File: src/rtl/floating_point_unit_pkg.sv
// Shared float32 types, rounding-mode codes and the rounding increment decoder.
//   float32_t       : {sign, exponent, mantissa}
//   round_bits_t    : {guard, round, sticky}
//   fflags_t        : {invalid, div_by_zero, overflow, underflow, inexact}
//   rounding_mode_t : RISC-V rm encodings
package floating_point_unit_pkg;

    localparam int unsigned EXP_W   = 8;
    localparam int unsigned MANT_W  = 23;
    localparam int unsigned MAG_W   = EXP_W + MANT_W;
    localparam int unsigned FLAGS_W = 5;

    typedef enum logic [2:0] {
        RNE = 3'b000,
        RTZ = 3'b001,
        RDN = 3'b010,
        RUP = 3'b011,
        RMM = 3'b100,
        DYN = 3'b111
    } rounding_mode_t;

    typedef struct packed {
        logic              sign;
        logic [EXP_W-1:0]  exponent;
        logic [MANT_W-1:0] mantissa;
    } float32_t;

    typedef struct packed {
        logic guard;
        logic round;
        logic sticky;
    } round_bits_t;

    typedef struct packed {
        logic invalid;
        logic div_by_zero;
        logic overflow;
        logic underflow;
        logic inexact;
    } fflags_t;

    localparam logic [MAG_W-1:0] MAX_FINITE_MAGNITUDE = 31'h7F7FFFFF;
    localparam logic [EXP_W-1:0] EXP_ALL_ONES         = 8'hFF;
    localparam float32_t         CANONICAL_NAN        = 32'h7FC00000;

    // Decide whether the truncated magnitude must be bumped by one ulp.
    function automatic logic round_increment(
        input rounding_mode_t rm,
        input logic           sign,
        input logic           l,
        input logic           g,
        input logic           r,
        input logic           s
    );
        logic inc;
        inc = 1'b0;
        case (rm)
            RNE:     inc = g & (l | r | s);
            RTZ:     inc = 1'b0;
            RDN:     inc = sign & (g | r | s);
            RUP:     inc = ~sign & (g | r | s);
            RMM:     inc = g;
            default: inc = g & (l | r | s);
        endcase
        return inc;
    endfunction

endpackage

File: src/rtl/floating_point_rounding_unit.sv
// Two-stage IEEE-754 float32 rounding / exception stage.
// Stage 1 resolves the rounding mode and decides increment/inexact;
// stage 2 applies the increment, handles overflow and produces flags.
// Ports:
//   clk_i, clk_en_i, rst_n_i         : clock, global clock enable, async active-low reset
//   flush_i                          : kills both pipeline stages
//   data_valid_i, result_i,
//   round_bits_i                     : unrounded operand and its G/R/S bits
//   invalid_operation_i, divide_by_zero_i,
//   overflow_i, underflow_i          : upstream exception indications
//   instr_rm_i, frm_i                : static and dynamic rounding modes
//   fflags_clear_i                   : clears the accumulated flags
//   data_valid_o, result_o, fflags_o : rounded result and per-op flags
//   fflags_acc_o                     : sticky accumulated flags
//   illegal_rm_o                     : reserved rounding mode seen
module floating_point_rounding_unit
    import floating_point_unit_pkg::*;
(
    input  logic               clk_i,
    input  logic               clk_en_i,
    input  logic               rst_n_i,
    input  logic               flush_i,
    input  logic               data_valid_i,
    input  float32_t           result_i,
    input  round_bits_t        round_bits_i,
    input  logic               invalid_operation_i,
    input  logic               divide_by_zero_i,
    input  logic               overflow_i,
    input  logic               underflow_i,
    input  logic [2:0]         instr_rm_i,
    input  logic [2:0]         frm_i,
    input  logic               fflags_clear_i,
    output logic               data_valid_o,
    output float32_t           result_o,
    output logic [FLAGS_W-1:0] fflags_o,
    output logic [FLAGS_W-1:0] fflags_acc_o,
    output logic               illegal_rm_o
);

    // Stage-1 combinational decisions
    logic           rm_raw_c_is_dyn;
    logic [2:0]     rm_raw_c;
    logic           rm_illegal_c;
    rounding_mode_t rm_eff_c;
    logic           special_c;
    logic           inexact_c;
    logic           increment_c;

    // Stage-1 registers
    logic             s1_valid;
    logic             s1_sign;
    logic [MAG_W-1:0] s1_mag;
    logic             s1_finite;
    logic             s1_increment;
    logic             s1_inexact;
    rounding_mode_t   s1_rm;
    logic             s1_illegal;
    logic             s1_nv;
    logic             s1_dz;
    logic             s1_of;
    logic             s1_uf;

    // Stage-2 combinational results
    logic [MAG_W-1:0] sum_c;
    logic             overflow_c;
    logic             saturate_c;
    float32_t         rounded_c;
    fflags_t          flags_c;
    logic             exception_c;

    // Resolve the dynamic mode, then map reserved codes onto RNE.
    always_comb begin
        rm_raw_c_is_dyn = (instr_rm_i == 3'b111);
        rm_raw_c        = rm_raw_c_is_dyn ? frm_i : instr_rm_i;
        rm_illegal_c    = (rm_raw_c == 3'b101) || (rm_raw_c == 3'b110) || (rm_raw_c == 3'b111);
        rm_eff_c        = rm_illegal_c ? RNE : rounding_mode_t'(rm_raw_c);
    end

    // NaN and exact infinity pass through untouched.
    always_comb begin
        special_c   = (result_i.exponent == EXP_ALL_ONES) && !overflow_i;
        inexact_c   = !special_c && (round_bits_i.guard | round_bits_i.round | round_bits_i.sticky);
        increment_c = !special_c && round_increment(rm_eff_c, result_i.sign, result_i.mantissa[0],
                                                    round_bits_i.guard, round_bits_i.round,
                                                    round_bits_i.sticky);
    end

    // Stage 1 register
    always_ff @(posedge clk_i or negedge rst_n_i) begin
        if (!rst_n_i) begin
            s1_valid     <= 1'b0;
            s1_sign      <= 1'b0;
            s1_mag       <= '0;
            s1_finite    <= 1'b0;
            s1_increment <= 1'b0;
            s1_inexact   <= 1'b0;
            s1_rm        <= RNE;
            s1_illegal   <= 1'b0;
            s1_nv        <= 1'b0;
            s1_dz        <= 1'b0;
            s1_of        <= 1'b0;
            s1_uf        <= 1'b0;
        end else if (clk_en_i) begin
            s1_valid <= data_valid_i && !flush_i;
            if (data_valid_i) begin
                s1_sign      <= result_i.sign;
                s1_mag       <= {result_i.exponent, result_i.mantissa};
                s1_finite    <= (result_i.exponent != EXP_ALL_ONES);
                s1_increment <= increment_c;
                s1_inexact   <= inexact_c;
                s1_rm        <= rm_eff_c;
                s1_illegal   <= rm_illegal_c;
                s1_nv        <= invalid_operation_i;
                s1_dz        <= divide_by_zero_i;
                s1_of        <= overflow_i;
                s1_uf        <= underflow_i;
            end
        end
    end

    // Mantissa carry ripples into the exponent, covering binade and
    // subnormal-to-normal transitions without special cases.
    always_comb begin
        sum_c       = s1_mag + MAG_W'(s1_increment);
        overflow_c  = s1_of || (s1_finite && (sum_c[MAG_W-1:MANT_W] == EXP_ALL_ONES));
        saturate_c  = (s1_rm == RTZ) || ((s1_rm == RDN) && !s1_sign) || ((s1_rm == RUP) && s1_sign);
        rounded_c   = {s1_sign, sum_c};
        if (overflow_c) begin
            rounded_c = saturate_c ? {s1_sign, MAX_FINITE_MAGNITUDE}
                                   : {s1_sign, EXP_ALL_ONES, MANT_W'(0)};
        end
        exception_c         = s1_nv || s1_dz;
        flags_c.invalid     = s1_nv;
        flags_c.div_by_zero = s1_dz;
        flags_c.overflow    = overflow_c && !exception_c;
        flags_c.underflow   = s1_uf && s1_inexact && !exception_c;
        flags_c.inexact     = (s1_inexact || overflow_c) && !exception_c;
    end

    // Stage 2 / output register
    always_ff @(posedge clk_i or negedge rst_n_i) begin
        if (!rst_n_i) begin
            data_valid_o <= 1'b0;
            result_o     <= '0;
            fflags_o     <= '0;
            illegal_rm_o <= 1'b0;
        end else if (clk_en_i) begin
            data_valid_o <= s1_valid && !flush_i;
            if (s1_valid) begin
                result_o     <= rounded_c;
                fflags_o     <= FLAGS_W'(flags_c);
                illegal_rm_o <= s1_illegal;
            end
        end
    end

    // Sticky flags: absorb the flags of each delivered result; a clear in the
    // same cycle keeps only that result's flags.
    always_ff @(posedge clk_i or negedge rst_n_i) begin
        if (!rst_n_i) begin
            fflags_acc_o <= '0;
        end else if (clk_en_i) begin
            if (fflags_clear_i) begin
                fflags_acc_o <= data_valid_o ? fflags_o : FLAGS_W'(0);
            end else if (data_valid_o) begin
                fflags_acc_o <= fflags_acc_o | fflags_o;
            end
        end
    end

endmodule

File: config.mk
export PLATFORM = asap7
export DESIGN_NAME = floating_point_rounding_unit
export DESIGN_NICKNAME = d
export VERILOG_FILES = /design/src/rtl/floating_point_unit_pkg.sv /design/src/rtl/floating_point_rounding_unit.sv
export SDC_FILE = /design/constraint.sdc
export NUM_CORES = 1
export LEC_CHECK = 0
export ABC_AREA = 1
export BUFFER_PORTS_ARGS = -buffer_cell BUFx2_ASAP7_75t_R
export CORE_MARGIN = 0.75
export CORE_UTILIZATION = 35
export CORNER = TC
export CTS_CLUSTER_DIAMETER = 30
export DETAILED_ROUTE_END_ITERATION = 8
export PLACE_DENSITY = 0.66
export SLEW_MARGIN = 20
export SYNTH_ARGS = -nofsm -noshare
export SYNTH_HDL_FRONTEND = slang
export SYNTH_SLANG_ARGS = --single-unit
File: constraint.sdc
# times in ps, capacitances in fF
create_clock -name clk_i -period 323 [get_ports clk_i]
set_clock_uncertainty 5 [all_clocks]
set_input_delay 64.6 -clock clk_i [delete_from_list [all_inputs] [get_ports clk_i]]
set_output_delay 64.6 -clock clk_i [all_outputs]
set_load 1 [all_outputs]
* Yosys cells after proc, flatten, opt, wreduce, memory -nomap -nowiden
Index checks and enable logic that the tools add are counted.
W data, S select, Z words.
** Cells by class
- Reduce and logical (&&, ||, !) cells :: 28
- Equal/unequal tests :: 14
- $add $sub $neg :: 1
- Bitwise logic cells :: 9
- Multiplexer cells :: 8
** Operator list (count)
- $add A31 B1 Y31 :: 1
- $mux W31 :: 1
- $mux W24 :: 1
- $eq A8 B8 Y1 const B :: 2
- $eq A3 B3 Y1 const B :: 5
- $mux W5 :: 3
- $eq A3 B2 Y1 const B :: 4
- $logic_and A1 B1 Y1 :: 12
- $ne A8 B8 Y1 const B :: 1
- $logic_or A1 B1 Y1 :: 7
- $eq A3 B1 Y1 const B :: 2
- $mux W3 :: 2
- $reduce_and A2 Y1 :: 3
- $logic_not A1 Y1 :: 5
- $or A5 B5 Y5 :: 1
- $or A1 B1 Y1 :: 4
- $pmux W1 S4 :: 1
- $and A1 B1 Y1 :: 3
- $reduce_bool A2 Y1 :: 1
- $not A1 Y1 :: 1
** Storage, ports and cells
- Output and inout port bits :: 44
- Bits of input ports :: 51
- Flip-flop bits (word level) :: 88
- Logic and storage cells :: 79

* Logic depth before layout (Yosys ltp)
Gate-level depths: netlist (run 1).
- Depth in word-level cells :: 9
- Gate-level depth with buffers :: 13
- Gate-level depth less buffers :: 12

* Worst setup path after synthesis (run 1)
Ideal clock, no wire load.
- Kind :: register -> register
- Start point :: register s1_mag[3]
- End point :: register result_o[10] (netlist name)
- Setup time :: 24.0 ps
- Data required time :: 294.0 ps
- Arrival :: 339.2 ps
- Buffers on the path :: 1
- Period minus slack after synthesis :: 368.2 ps
- Path slack :: -45.2 ps
- Stages on the path, launching flop included :: 13
- Path through :: DFFASRHQNx1 > NOR2x2 > NAND2x1 > NOR2x2 > NAND2x2 > OR2x2 > XNOR2x2 > INVx2 > NAND2x1 > OAI21x1 > AOI21x1 > BUFx6f > AOI21x1
** On the way
- Word-level cells in the longest chain between the ends :: 5
** RTL lines
- from (decl) :: RTL line floating_point_rounding_unit.sv:52 : logic [MAG_W-1:0] s1_mag;
- from (signal assigned) :: RTL line floating_point_rounding_unit.sv:107 : s1_mag <= {result_i.exponent, result_i.mantissa};
- $add A31 B1 Y31 * :: RTL line floating_point_rounding_unit.sv:124 : sum_c = s1_mag + MAG_W'(s1_increment);
- $eq A8 B8 Y1 :: RTL line floating_point_rounding_unit.sv:125 : overflow_c = s1_of || (s1_finite && (sum_c[MAG_W-1:MANT_W] == EXP_ALL_ONES));
- $logic_and A1 B1 Y1 :: RTL line floating_point_rounding_unit.sv:125
- $logic_or A1 B1 Y1 :: RTL line floating_point_rounding_unit.sv:125
- $mux W31 * :: RTL line floating_point_rounding_unit.sv:128 : if (overflow_c) begin
- to (signal assigned) :: RTL line floating_point_rounding_unit.sv:150 : result_o <= rounded_c;
- to (decl) :: RTL line floating_point_rounding_unit.sv:34 : output float32_t result_o,
Every way passes the cells marked *; elsewhere a longest branch is shown, timed or not.
A chain may end at the register's enable or synchronous reset.

* Final worst setup path (run 1)
- Start point :: register s1_mag[10]
- End point :: register result_o[15] (netlist name)
The elaborated chain is that of the path after synthesis.

==> results of run 1 <==
-- synthesized netlist by cell type (7+ instances only) --
| cell type | count |
|---|---|
| AND2x2 | 16 |
| AND3x1 | 21 |
| AO21x1 | 58 |
| AOI21x1 | 30 |
| BUFx2 | 15 |
| DFFASRHQNx1 | 88 |
| INVx1 | 82 |
| NAND2x1 | 60 |
| NAND2x2 | 7 |
| NOR2x1 | 101 |
| NOR2x2 | 7 |
| OAI21x1 | 11 |
| XOR2x2 | 20 |
-- metal layers --
layer / up-vias / global-route usage / share of wire
M7: - / 0 / 0
M5: 0 / 0.0264 / 0.039
M2: 2933 / 0.191 / 0.43
M3: 263 / 0.133 / 0.45
M1: 2211 / - / -
M4: 59 / 0.0176 / 0.080
M6: 0 / 0 / 0
-- layout make-up --
cell class,instances,share of cell area
clock buffer,12,0.0148
timing repair buffer,188,0.156
clock inverter,4,0.00308
tap,108,0.0317
inverter,84,0.0372
tie,88,0.0387
multi-input combinational,372,0.383
sequential,88,0.335
-- kinds of logic (layout without fill, tap and decap cells) --
family | after synthesis | after routing | share of synthesized area
compound gates | 118 | 118 | 0.162
simple gates | 231 | 231 | 0.284
other cells | 1 | 88 | 0.000571
buf+inv | 103 | 288 | 0.0702
xor+xnor | 23 | 23 | 0.0482
flops | 88 | 88 | 0.435
-- layout by cell type (no fill, tap or decap), types with 2 or more instances in the layout --
master and instances:
AOI22x1 6, NOR2x2 7, DFFASRHQNx1 88, AND5x1 2, BUFx2 94, INVx3 3
BUFx6f 4, BUFx8 2, AND3x1 21, BUFx10 3, BUFx3 88, OAI21x1 11
XNOR2x2 3, INVx2 2, AND2x2 15, NOR3x1 3, AO22x1 2, NAND3x1 6
NOR2x1 101, AOI21x1 30, BUFx4 9, OR2x2 4, OAI22x1 3, OR3x1 3
NAND2x2 11, OA21x2 5, XOR2x2 20, TIEHIx1 88, INVx1 82, AO21x1 58
NAND2x1 56
-- through the flow --
step,std cells,setup WS (ps),hold slack [ps]
2_1_floorplan,651,-40.9,38.4
3_3_place_gp,912,-34.6,52.2
3_5_place_dp,912,-34.4,52.8
4_1_cts,936,-31.7,3.00
5_1_grt,944,-52.0,3.58
6_report,944,-37.0,9.88
-- power by group --
part	internal (W)	switching (W)
logic	0.000182	0.000187
registers	0.000356	0.0000407
clock network	0.0000890	0.000111
-- state kept, by name (all words and copies together), names as in the netlist --
register and cells:
s1_inexact 1, result_o 32, s1_increment 1, s1_uf 1, s1_dz 1, s1_rm 3
illegal_rm_o 1, s1_mag 31, s1_finite 1, s1_illegal 1, s1_nv 1, s1_sign 1
fflags_o 5, data_valid_o 1, fflags_acc_o 5, s1_valid 1, s1_of 1
-- worst min-delay path by stage --
stage | start | end | slack (ps) | cells after the start
floorplan | rst_n_i | data_valid_o$_DFFE_PN0P_ | 38 | 0
global placement | fflags_o[1]$_DFFE_PN0P_ | fflags_o[1]$_DFFE_PN0P_ | 52 | 1
detailed placement | fflags_o[1]$_DFFE_PN0P_ | fflags_o[1]$_DFFE_PN0P_ | 53 | 1
CTS | rst_n_i | s1_mag[11]$_DFFE_PN0P_ | 3 | 1
global route | invalid_operation_i | s1_nv$_DFFE_PN0P_ | 4 | 2
finish | result_i[14] | s1_mag[14]$_DFFE_PN0P_ | 10 | 2
-- timing repair --
item | in CTS | in global routing
setup endpoints to repair | 27 | 27
hold buffers | 0 | 1
gates cloned | 0 | 0
pin swaps | 4 | 4
setup buffers | 8 | 7
hold endpoints to repair | 0 | 1
resized for setup | 2 | 1
-- critical path: stages, from the launching register on --
cell and delay [ps]:
DFFASRHQNx1 82, NOR2x1 24, NAND2x1 20, NOR2x1 21
NAND2x2 17, OR2x2 27, NAND2x1 16, NOR2x1 15
NAND2x1 18, INVx1 12, AOI21x1 14, BUFx10 32
NAND2x1 16, AOI21x1 13
==> flow_metrics.env, run 1 <==
export IMPL_cts_path_max_buffers=2
export IMPL_drt_iter0_markers=89
export IMPL_design_area_sq_um=99.5
export IMPL_grt_max_degree=51
export IMPL_arrival_ps=402
export IMPL_power_density_nw_per_um2=9710
export IMPL_period_share=1.11
export IMPL_gp_congestion=0.573
export IMPL_clockRootBuffer="BUFx4"
export IMPL_drt_wirelength_per_cell_um=1.65
export IMPL_crit_end="result_o[15]$_DFFE_PN0P_"
export IMPL_netlist_instances=564
export IMPL_r2r_slack_ps=-37
export IMPL_synth_ff_latch_count=88
export IMPL_end_kind="flop"
export IMPL_syn_area_sq_um=76.6
export IMPL_critPathKind="flop to flop"
export IMPL_cts_buffers=9
export IMPL_timing_fmax_mhz=2780
export IMPL_die_w_um=16.3
export IMPL_regToRegStartpoint="s1_mag[10]$_DFFE_PN0P_"
export IMPL_cp_max_fo=23
export IMPL_fin_crit_ps=360
export IMPL_grt_pass1_wl_um=2500
export IMPL_multiInputGateArea_sq_um=38.1
export IMPL_violations="setup timing"
export IMPL_first_pass_iters=3
export IMPL_drive_gt1_frac=0.327
export IMPL_synth_top_area_frac=0.435
export IMPL_io_buffers=94
export IMPL_avgViaCountPerCell=5.79
export IMPL_dp_hpwl_um=1270
export IMPL_vdd_ir_drop_max_mv=2.47
export IMPL_yosysSeqAreaShare=0.435
export IMPL_fin_tns_setup_ps=-861
export IMPL_final_nets=882
export IMPL_p_leak_nw=67.9
export IMPL_hold_class="input pin to flop"
export IMPL_cts_sinks=88
export IMPL_wirelength_um=1560
export IMPL_required_ps=365
export IMPL_core_area_sq_um=215
export IMPL_async_reset_ff_frac=1.00
export IMPL_status="finished with violations"
export IMPL_rsz0062_at_grt="true"
export IMPL_place_area_sq_um=96.2
export IMPL_route_detailed_drc=0
export IMPL_syn_avg_cell_area_sq_um=0.136
export IMPL_ys_types=30
export IMPL_num_vias=5466
export IMPL_area_growth_pct=29.9
export IMPL_hold_violations=0
export IMPL_die_y_um=16.3
export IMPL_worst_slack_ps=-37.0
export IMPL_wl_m3_um=697
export IMPL_finalMaxSlewViolations=0
export IMPL_yosysWarnings=1
export IMPL_wl_m4_um=124
export IMPL_path_clk_slew_ps=27
export IMPL_synth_top_cells_by_area="DFFASRHQNx1 (44%), NOR2x1 (12%), NAND2x1 (6.9%), AO21x1 (6.6%), INVx1 (4.7%)"
export IMPL_p_total_w=0.000966
export IMPL_synth_top_cell_by_area="DFFASRHQNx1"
export IMPL_first_global_vias=5089
export IMPL_grt_total_usage=0.0744
export IMPL_h_tree_depth=3
export IMPL_rows=54
export IMPL_fill_cells=1165
export IMPL_start_kind="flop"
export IMPL_cts_tree="done"
export IMPL_final_setup_viol_count=27
export IMPL_ant_nets=0
export IMPL_initial_core_util=0.356
export IMPL_die_area_sq_um=265
export IMPL_startpoint="s1_mag[10]$_DFFE_PN0P_"
export IMPL_ys_flop_type="DFFASRHQNx1"
export IMPL_boundaryPins=95
export IMPL_worstMarginPinSlew_ps=136
export IMPL_slew_headroom=0.576
export IMPL_clock_latency_ps=67
export IMPL_timing_max_cap_violations=0
export IMPL_worstRegToRegCells=13
export IMPL_final_util=0.463
export IMPL_r2r_end="result_o[15]$_DFFE_PN0P_"
export IMPL_wl_m2_um=676
export IMPL_grt_ovfl_total=0
export IMPL_diodes=0
export IMPL_regArea_sq_um=33.4
Power figures use the tool's default switching activity.
==> run 2: changes to the inputs <==
--- a/config.mk
+++ b/config.mk
@@ -7,12 +7,14 @@
 export LEC_CHECK = 0
 export ABC_AREA = 1
 export BUFFER_PORTS_ARGS = -buffer_cell BUFx2_ASAP7_75t_R
+export CELL_PAD_IN_SITES_DETAIL_PLACEMENT = 1
+export CELL_PAD_IN_SITES_GLOBAL_PLACEMENT = 1
 export CORE_MARGIN = 0.75
 export CORE_UTILIZATION = 35
 export CORNER = TC
 export CTS_CLUSTER_DIAMETER = 30
 export DETAILED_ROUTE_END_ITERATION = 8
-export PLACE_DENSITY = 0.66
+export PLACE_DENSITY = 0.78
 export SLEW_MARGIN = 20
 export SYNTH_ARGS = -nofsm -noshare
 export SYNTH_HDL_FRONTEND = slang
==> flow_metrics.env, run 2 (synthesized netlist as in run 1, its figures left out) <==
export IMPL_final_common_cell="NOR2x1"
export IMPL_grt_total_usage=0.0807
export IMPL_io_buffers=94
export IMPL_cp_top_family="simple AND/OR/NAND/NOR gates"
export IMPL_avgViaCountPerCell=5.93
export IMPL_area_growth_pct=32.0
export IMPL_hold_class="input pin to async pin"
export IMPL_num_vias=5636
export IMPL_dp_hpwl_um=1330
export IMPL_power_frac_comb=0.382
export IMPL_final_nets=888
export IMPL_cts_sinks=88
export IMPL_grt_ovfl_total=0
export IMPL_required_ps=365
export IMPL_wl_m4_um=120
export IMPL_cts_buffers=9
export IMPL_rsz0062_at_grt="true"
export IMPL_status="finished with violations"
export IMPL_clock_latency_ps=67
export IMPL_cp_max_fo=12
export IMPL_critPathKind="flop to flop"
export IMPL_grt_pass1_wl_um=2720
export IMPL_die_w_um=16.3
export IMPL_wl_m2_um=676
export IMPL_die_area_sq_um=265
export IMPL_first_pass_iters=2
export IMPL_wirelength_um=1740
export IMPL_grt_max_degree=59
export IMPL_worstMarginPinSlew_ps=124
export IMPL_path_clk_slew_ps=30
export IMPL_regArea_sq_um=33.4
export IMPL_violations="setup timing"
export IMPL_cts_tree="done"
export IMPL_worst_slack_ps=-44.7
export IMPL_p_int_w=0.000637
export IMPL_reg_top3="result_o (32), s1_mag (31)"
export IMPL_route_detailed_drc=0
export IMPL_fin_cells=950
export IMPL_final_util=0.470
export IMPL_multiInputGateArea_sq_um=38.4
export IMPL_regMostFlops="result_o"
export IMPL_drt_wirelength_per_cell_um=1.83
export IMPL_timing_fmax_mhz=2720
export IMPL_p_switching_w=0.000350
export IMPL_final_cell_mix="NOR2x1 (101), BUFx2 (94), BUFx3 (91)"
export IMPL_ant_nets=0
export IMPL_fin_crit_ps=368
export IMPL_first_global_vias=5511
export IMPL_start_kind="flop"
export IMPL_wl_m3_um=885
export IMPL_rows=54
export IMPL_p_leak_nw=70.9
export IMPL_p_clk_frac=0.218
export IMPL_cpMaxStageDelayCell="DFFASRHQNx1"
export IMPL_drt_iter0_markers=116
export IMPL_max_stage_delay_ps=72
export IMPL_initial_core_util=0.356
export IMPL_power_density_nw_per_um2=9760
export IMPL_h_tree_depth=3
export IMPL_finalMaxSlewViolations=0
export IMPL_hold_violations=0
export IMPL_crit_chain="BUFx3 -> NOR2x2 -> NAND2x2 -> NOR2x2 -> NAND2x2 -> OR2x2 -> XNOR2x2 -> INVx2 -> NAND2x1 -> OAI21x1 -> AOI21x1 -> BUFx10 -> AOI21x1"
export IMPL_core_area_sq_um=215
export IMPL_final_setup_viol_count=27
export IMPL_timing_max_cap_violations=0
export IMPL_fin_tns_setup_ps=-1046
export IMPL_die_y_um=16.3
export IMPL_p_sw_frac=0.355
export IMPL_period_share=1.14
export IMPL_cp_num_buf_inv=3
export IMPL_arrival_ps=410
export IMPL_p_seq_frac=0.400
export IMPL_clockRootBuffer="BUFx4"
export IMPL_drive_gt1_frac=0.336
export IMPL_boundaryPins=95
export IMPL_diodes=0
export IMPL_fill_cells=1477
export IMPL_place_ws_ps=-46.3
export IMPL_largest_reg_flops=32
export IMPL_end_kind="flop"
export IMPL_vdd_ir_drop_max_mv=2.62
export IMPL_cts_path_max_buffers=2
export IMPL_slew_headroom=0.611
export IMPL_dpl_cell_count=910
export IMPL_gp_congestion=0.560
-- run 2: what timing repair did --
item | in CTS | in global routing
endpoints found under the setup margin | 27 | 27
cloned | 0 | 4
gates resized for setup | 2 | 15
hold buffers | 1 | 0
pin swaps | 6 | 7
hold endpoints to repair | 5 | 0
setup buffers | 6 | 15
-- run 2: metal layers --
layer	vias up	GRT usage	share of wire
M7	-	0	0
M5	0	0.0234	0.033
M4	83	0.0176	0.069
M6	0	0	0
M3	265	0.165	0.51
M2	3066	0.188	0.39
M1	2222	-	-
-- run 2: final timing paths --
check                                   startpoint                           to  slack, ps  cells past startpoint
max                         s1_mag[10]$_DFFE_PN0P_     result_o[13]$_DFFE_PN0P_        -45                     13
min                                        rst_n_i  fflags_acc_o[3]$_DFFE_PN0P_          8                      2
max reg2reg                 s1_mag[10]$_DFFE_PN0P_     result_o[13]$_DFFE_PN0P_        -45                     13
min reg2reg                fflags_o[1]$_DFFE_PN0P_      fflags_o[1]$_DFFE_PN0P_         50                      1
max in group asynchronous                  rst_n_i       s1_mag[21]$_DFFE_PN0P_        188                      3
min in group clk_i             invalid_operation_i            s1_nv$_DFFE_PN0P_          9                      2
-- run 2: cell type report --
type	instances	share of cell area
tap	108	0.0311
timing repair buffer	194	0.163
clock buffer	12	0.0151
tie	88	0.0381
inverter	84	0.0366
sequential	88	0.330
multi-input combinational	372	0.380
clock inverter	4	0.00577
-- run 2: power groups by stage --
stage	clock (W)	sequential, W	combinational, W
floorplan	0	0.000404	0.000232
global placement	0	0.000403	0.000357
detailed placement	0	0.000405	0.000360
CTS	0.000216	0.000395	0.000365
global route	0.000227	0.000399	0.000400
finish	0.000215	0.000395	0.000377
-- run 2: stage by stage --
stage                     hold WS (ps)  area [sq um]  total power [W]
after floorplan                   38.4          80.5         0.000635
after global placement            51.8          95.9         0.000760
after detailed placement          52.1          95.9         0.000764
after CTS                         6.28          98.7         0.000977
after global routing              2.64           101          0.00103
final                             8.03           101         0.000987
==> run 3: changes to the inputs <==
--- a/config.mk
+++ b/config.mk
@@ -6,7 +6,7 @@
 export NUM_CORES = 1
 export LEC_CHECK = 0
 export ABC_AREA = 1
-export BUFFER_PORTS_ARGS = -buffer_cell BUFx2_ASAP7_75t_R
+export BUFFER_PORTS_ARGS = -buffer_cell BUFx4_ASAP7_75t_R
 export CELL_PAD_IN_SITES_DETAIL_PLACEMENT = 1
 export CELL_PAD_IN_SITES_GLOBAL_PLACEMENT = 1
 export CORE_MARGIN = 0.75
==> flow_metrics.env, run 3 (synthesized netlist as in run 1, its figures left out) <==
export IMPL_status="finished with violations"
export IMPL_violations="hold timing, setup timing"
export IMPL_largest_reg_flops=32
export IMPL_power_density_nw_per_um2=9780
export IMPL_p_total_w=0.00101
export IMPL_cp_max_fo=6
export IMPL_final_cell_mix="BUFx4 (103), NOR2x1 (101), DFFASRHQNx1 (88), TIEHIx1 (88), BUFx3 (86)"
export IMPL_max_stage_delay_ps=82
export IMPL_grt_max_degree=51
export IMPL_r2r_slack_ps=-47
export IMPL_h_tree_depth=3
export IMPL_cts_path_max_buffers=2
export IMPL_fin_crit_ps=370
export IMPL_slew_headroom=0.458
export IMPL_first_pass_iters=3
export IMPL_timing_fmax_mhz=2700
export IMPL_final_common_cell="BUFx4"
export IMPL_boundaryPins=95
export IMPL_die_y_um=16.3
export IMPL_wl_m3_um=949
export IMPL_wl_m4_um=118
export IMPL_required_ps=366
export IMPL_hold_class="input pin to async pin"
export IMPL_path_clk_slew_ps=29
export IMPL_clockRootBuffer="BUFx4"
export IMPL_initial_core_util=0.356
export IMPL_end_kind="flop"
export IMPL_arrival_ps=413
export IMPL_regToRegStartpoint="s1_mag[10]$_DFFE_PN0P_"
export IMPL_finalMaxSlewViolations=0
export IMPL_core_area_sq_um=215
export IMPL_drt_iter0_markers=63
export IMPL_cts_sinks=88
export IMPL_gp_congestion=0.608
export IMPL_holdWs_ps=-4.58
export IMPL_start_kind="flop"
export IMPL_grt_ovfl_total=0
export IMPL_avgViaCountPerCell=6.12
export IMPL_reg_top3="result_o (32), s1_mag (31)"
export IMPL_wl_m2_um=661
export IMPL_drive_gt1_frac=0.334
export IMPL_dp_hpwl_um=1410
export IMPL_area_growth_pct=34.3
export IMPL_wirelength_um=1790
export IMPL_rows=54
export IMPL_worstRegToRegCells=14
export IMPL_cts_tree="done"
export IMPL_clock_latency_ps=66
export IMPL_num_vias=5779
export IMPL_vdd_ir_drop_max_mv=2.69
export IMPL_fill_cells=1450
export IMPL_io_buffers=94
export IMPL_period_share=1.15
export IMPL_critPathKind="flop to flop"
export IMPL_worstMarginPinSlew_ps=173
export IMPL_crit_chain="NOR2x1 -> NAND2x1 -> NOR2x1 -> NAND2x2 -> OR2x2 -> NAND2x1 -> NOR2x1 -> NAND2x1 -> INVx1 -> AOI21x1 -> BUFx6f -> BUFx12f -> NAND2x1 -> AOI21x1"
export IMPL_hold_violations=4
export IMPL_die_w_um=16.3
export IMPL_startpoint="s1_mag[10]$_DFFE_PN0P_"
export IMPL_regMostFlops="result_o"
export IMPL_ant_nets=0
export IMPL_first_global_vias=5839
export IMPL_rsz0062_at_grt="true"
export IMPL_die_area_sq_um=265
export IMPL_regArea_sq_um=33.4
export IMPL_route_detailed_drc=0
export IMPL_grt_total_usage=0.0838
export IMPL_worst_slack_ps=-47.3
export IMPL_crit_end="result_o[1]$_DFFE_PN0P_"
export IMPL_grt_pass1_wl_um=2840
export IMPL_cpMaxStageDelayCell="DFFASRHQNx1"
export IMPL_timing_max_cap_violations=0
export IMPL_multiInputGateArea_sq_um=38.4
export IMPL_cpMostUsedCell="NAND2x1"
export IMPL_diodes=0
export IMPL_r2r_end="result_o[1]$_DFFE_PN0P_"
export IMPL_drt_wirelength_per_cell_um=1.89
export IMPL_p_leak_nw=73.8
export IMPL_final_nets=882
export IMPL_final_setup_viol_count=27
export IMPL_cts_buffers=9
[run 3: metrics by stage]
step / instance area [sq um] / setup TNS, ps / utilization / instances / setup WS (ps)
floorplan: 80.5 / -863 / - / 651 / -40.9
detailed placement: 98.6 / -871 / 0.459 / 911 / -38.4
global route: 103 / -1552 / 0.479 / 944 / -64.7
CTS: 101 / -862 / 0.470 / 933 / -36.2
global placement: 98.6 / -719 / 0.459 / 911 / -31.1
finish: 103 / -1137 / 0.479 / 944 / -47.3
[run 3: worst min-delay path by stage]
stage | to | cells after the start | start | slack, ps
CTS | fflags_acc_o[3]$_DFFE_PN0P_ | 1 | rst_n_i | 10
detailed placement | result_o[26]$_DFFE_PN0P_ | 1 | result_o[26]$_DFFE_PN0P_ | 54
global route | fflags_acc_o[4]$_DFFE_PN0P_ | 1 | rst_n_i | 0.6
global placement | fflags_o[1]$_DFFE_PN0P_ | 1 | fflags_o[1]$_DFFE_PN0P_ | 52
floorplan | data_valid_o$_DFFE_PN0P_ | 0 | rst_n_i | 38
finish | fflags_acc_o[4]$_DFFE_PN0P_ | 1 | rst_n_i | -5
[run 3: layout make-up]
cell class / instances / area share
clock buffer: 11 / 0.0126
clock inverter: 5 / 0.00638
inverter: 84 / 0.0361
multi-input combinational: 372 / 0.373
sequential: 88 / 0.324
tap: 108 / 0.0306
tie: 88 / 0.0374
timing repair buffer: 188 / 0.179
[run 3: what timing repair did]
action | in CTS | in global routing
setup buffers | 6 | 8
pin swaps | 2 | 9
setup endpoints to repair | 27 | 27
gates resized for setup | 1 | 16
hold buffers | 0 | 0
cloned | 0 | 3
[run 3: worst max-delay path: cells and delay by family, from the launching register on]
| family | cells | cell delay, ps |
|---|---|---|
| DFF | 1 | 82 |
| AOI/OAI and AO/OA | 2 | 31 |
| and+or+nand+nor | 9 | 176 |
| buffers and inverters | 3 | 55 |
[run 3: layer usage]
metal / GRT usage / up-vias / share of wire
M1: - / 2211 / -
M2: 0.182 / 3214 / 0.37
M3: 0.183 / 274 / 0.53
M4: 0.0193 / 80 / 0.066
M5: 0.0220 / 0 / 0.032
M6: 0 / 0 / 0
M7: 0 / - / 0
[run 3: where the power goes]
group          total, W  switching [W]  leakage [nW]  internal [W]
Combinational  0.000411       0.000194          56.3      0.000217
Clock          0.000199       0.000117          2.15     0.0000818
Sequential     0.000396      0.0000399          15.4      0.000356
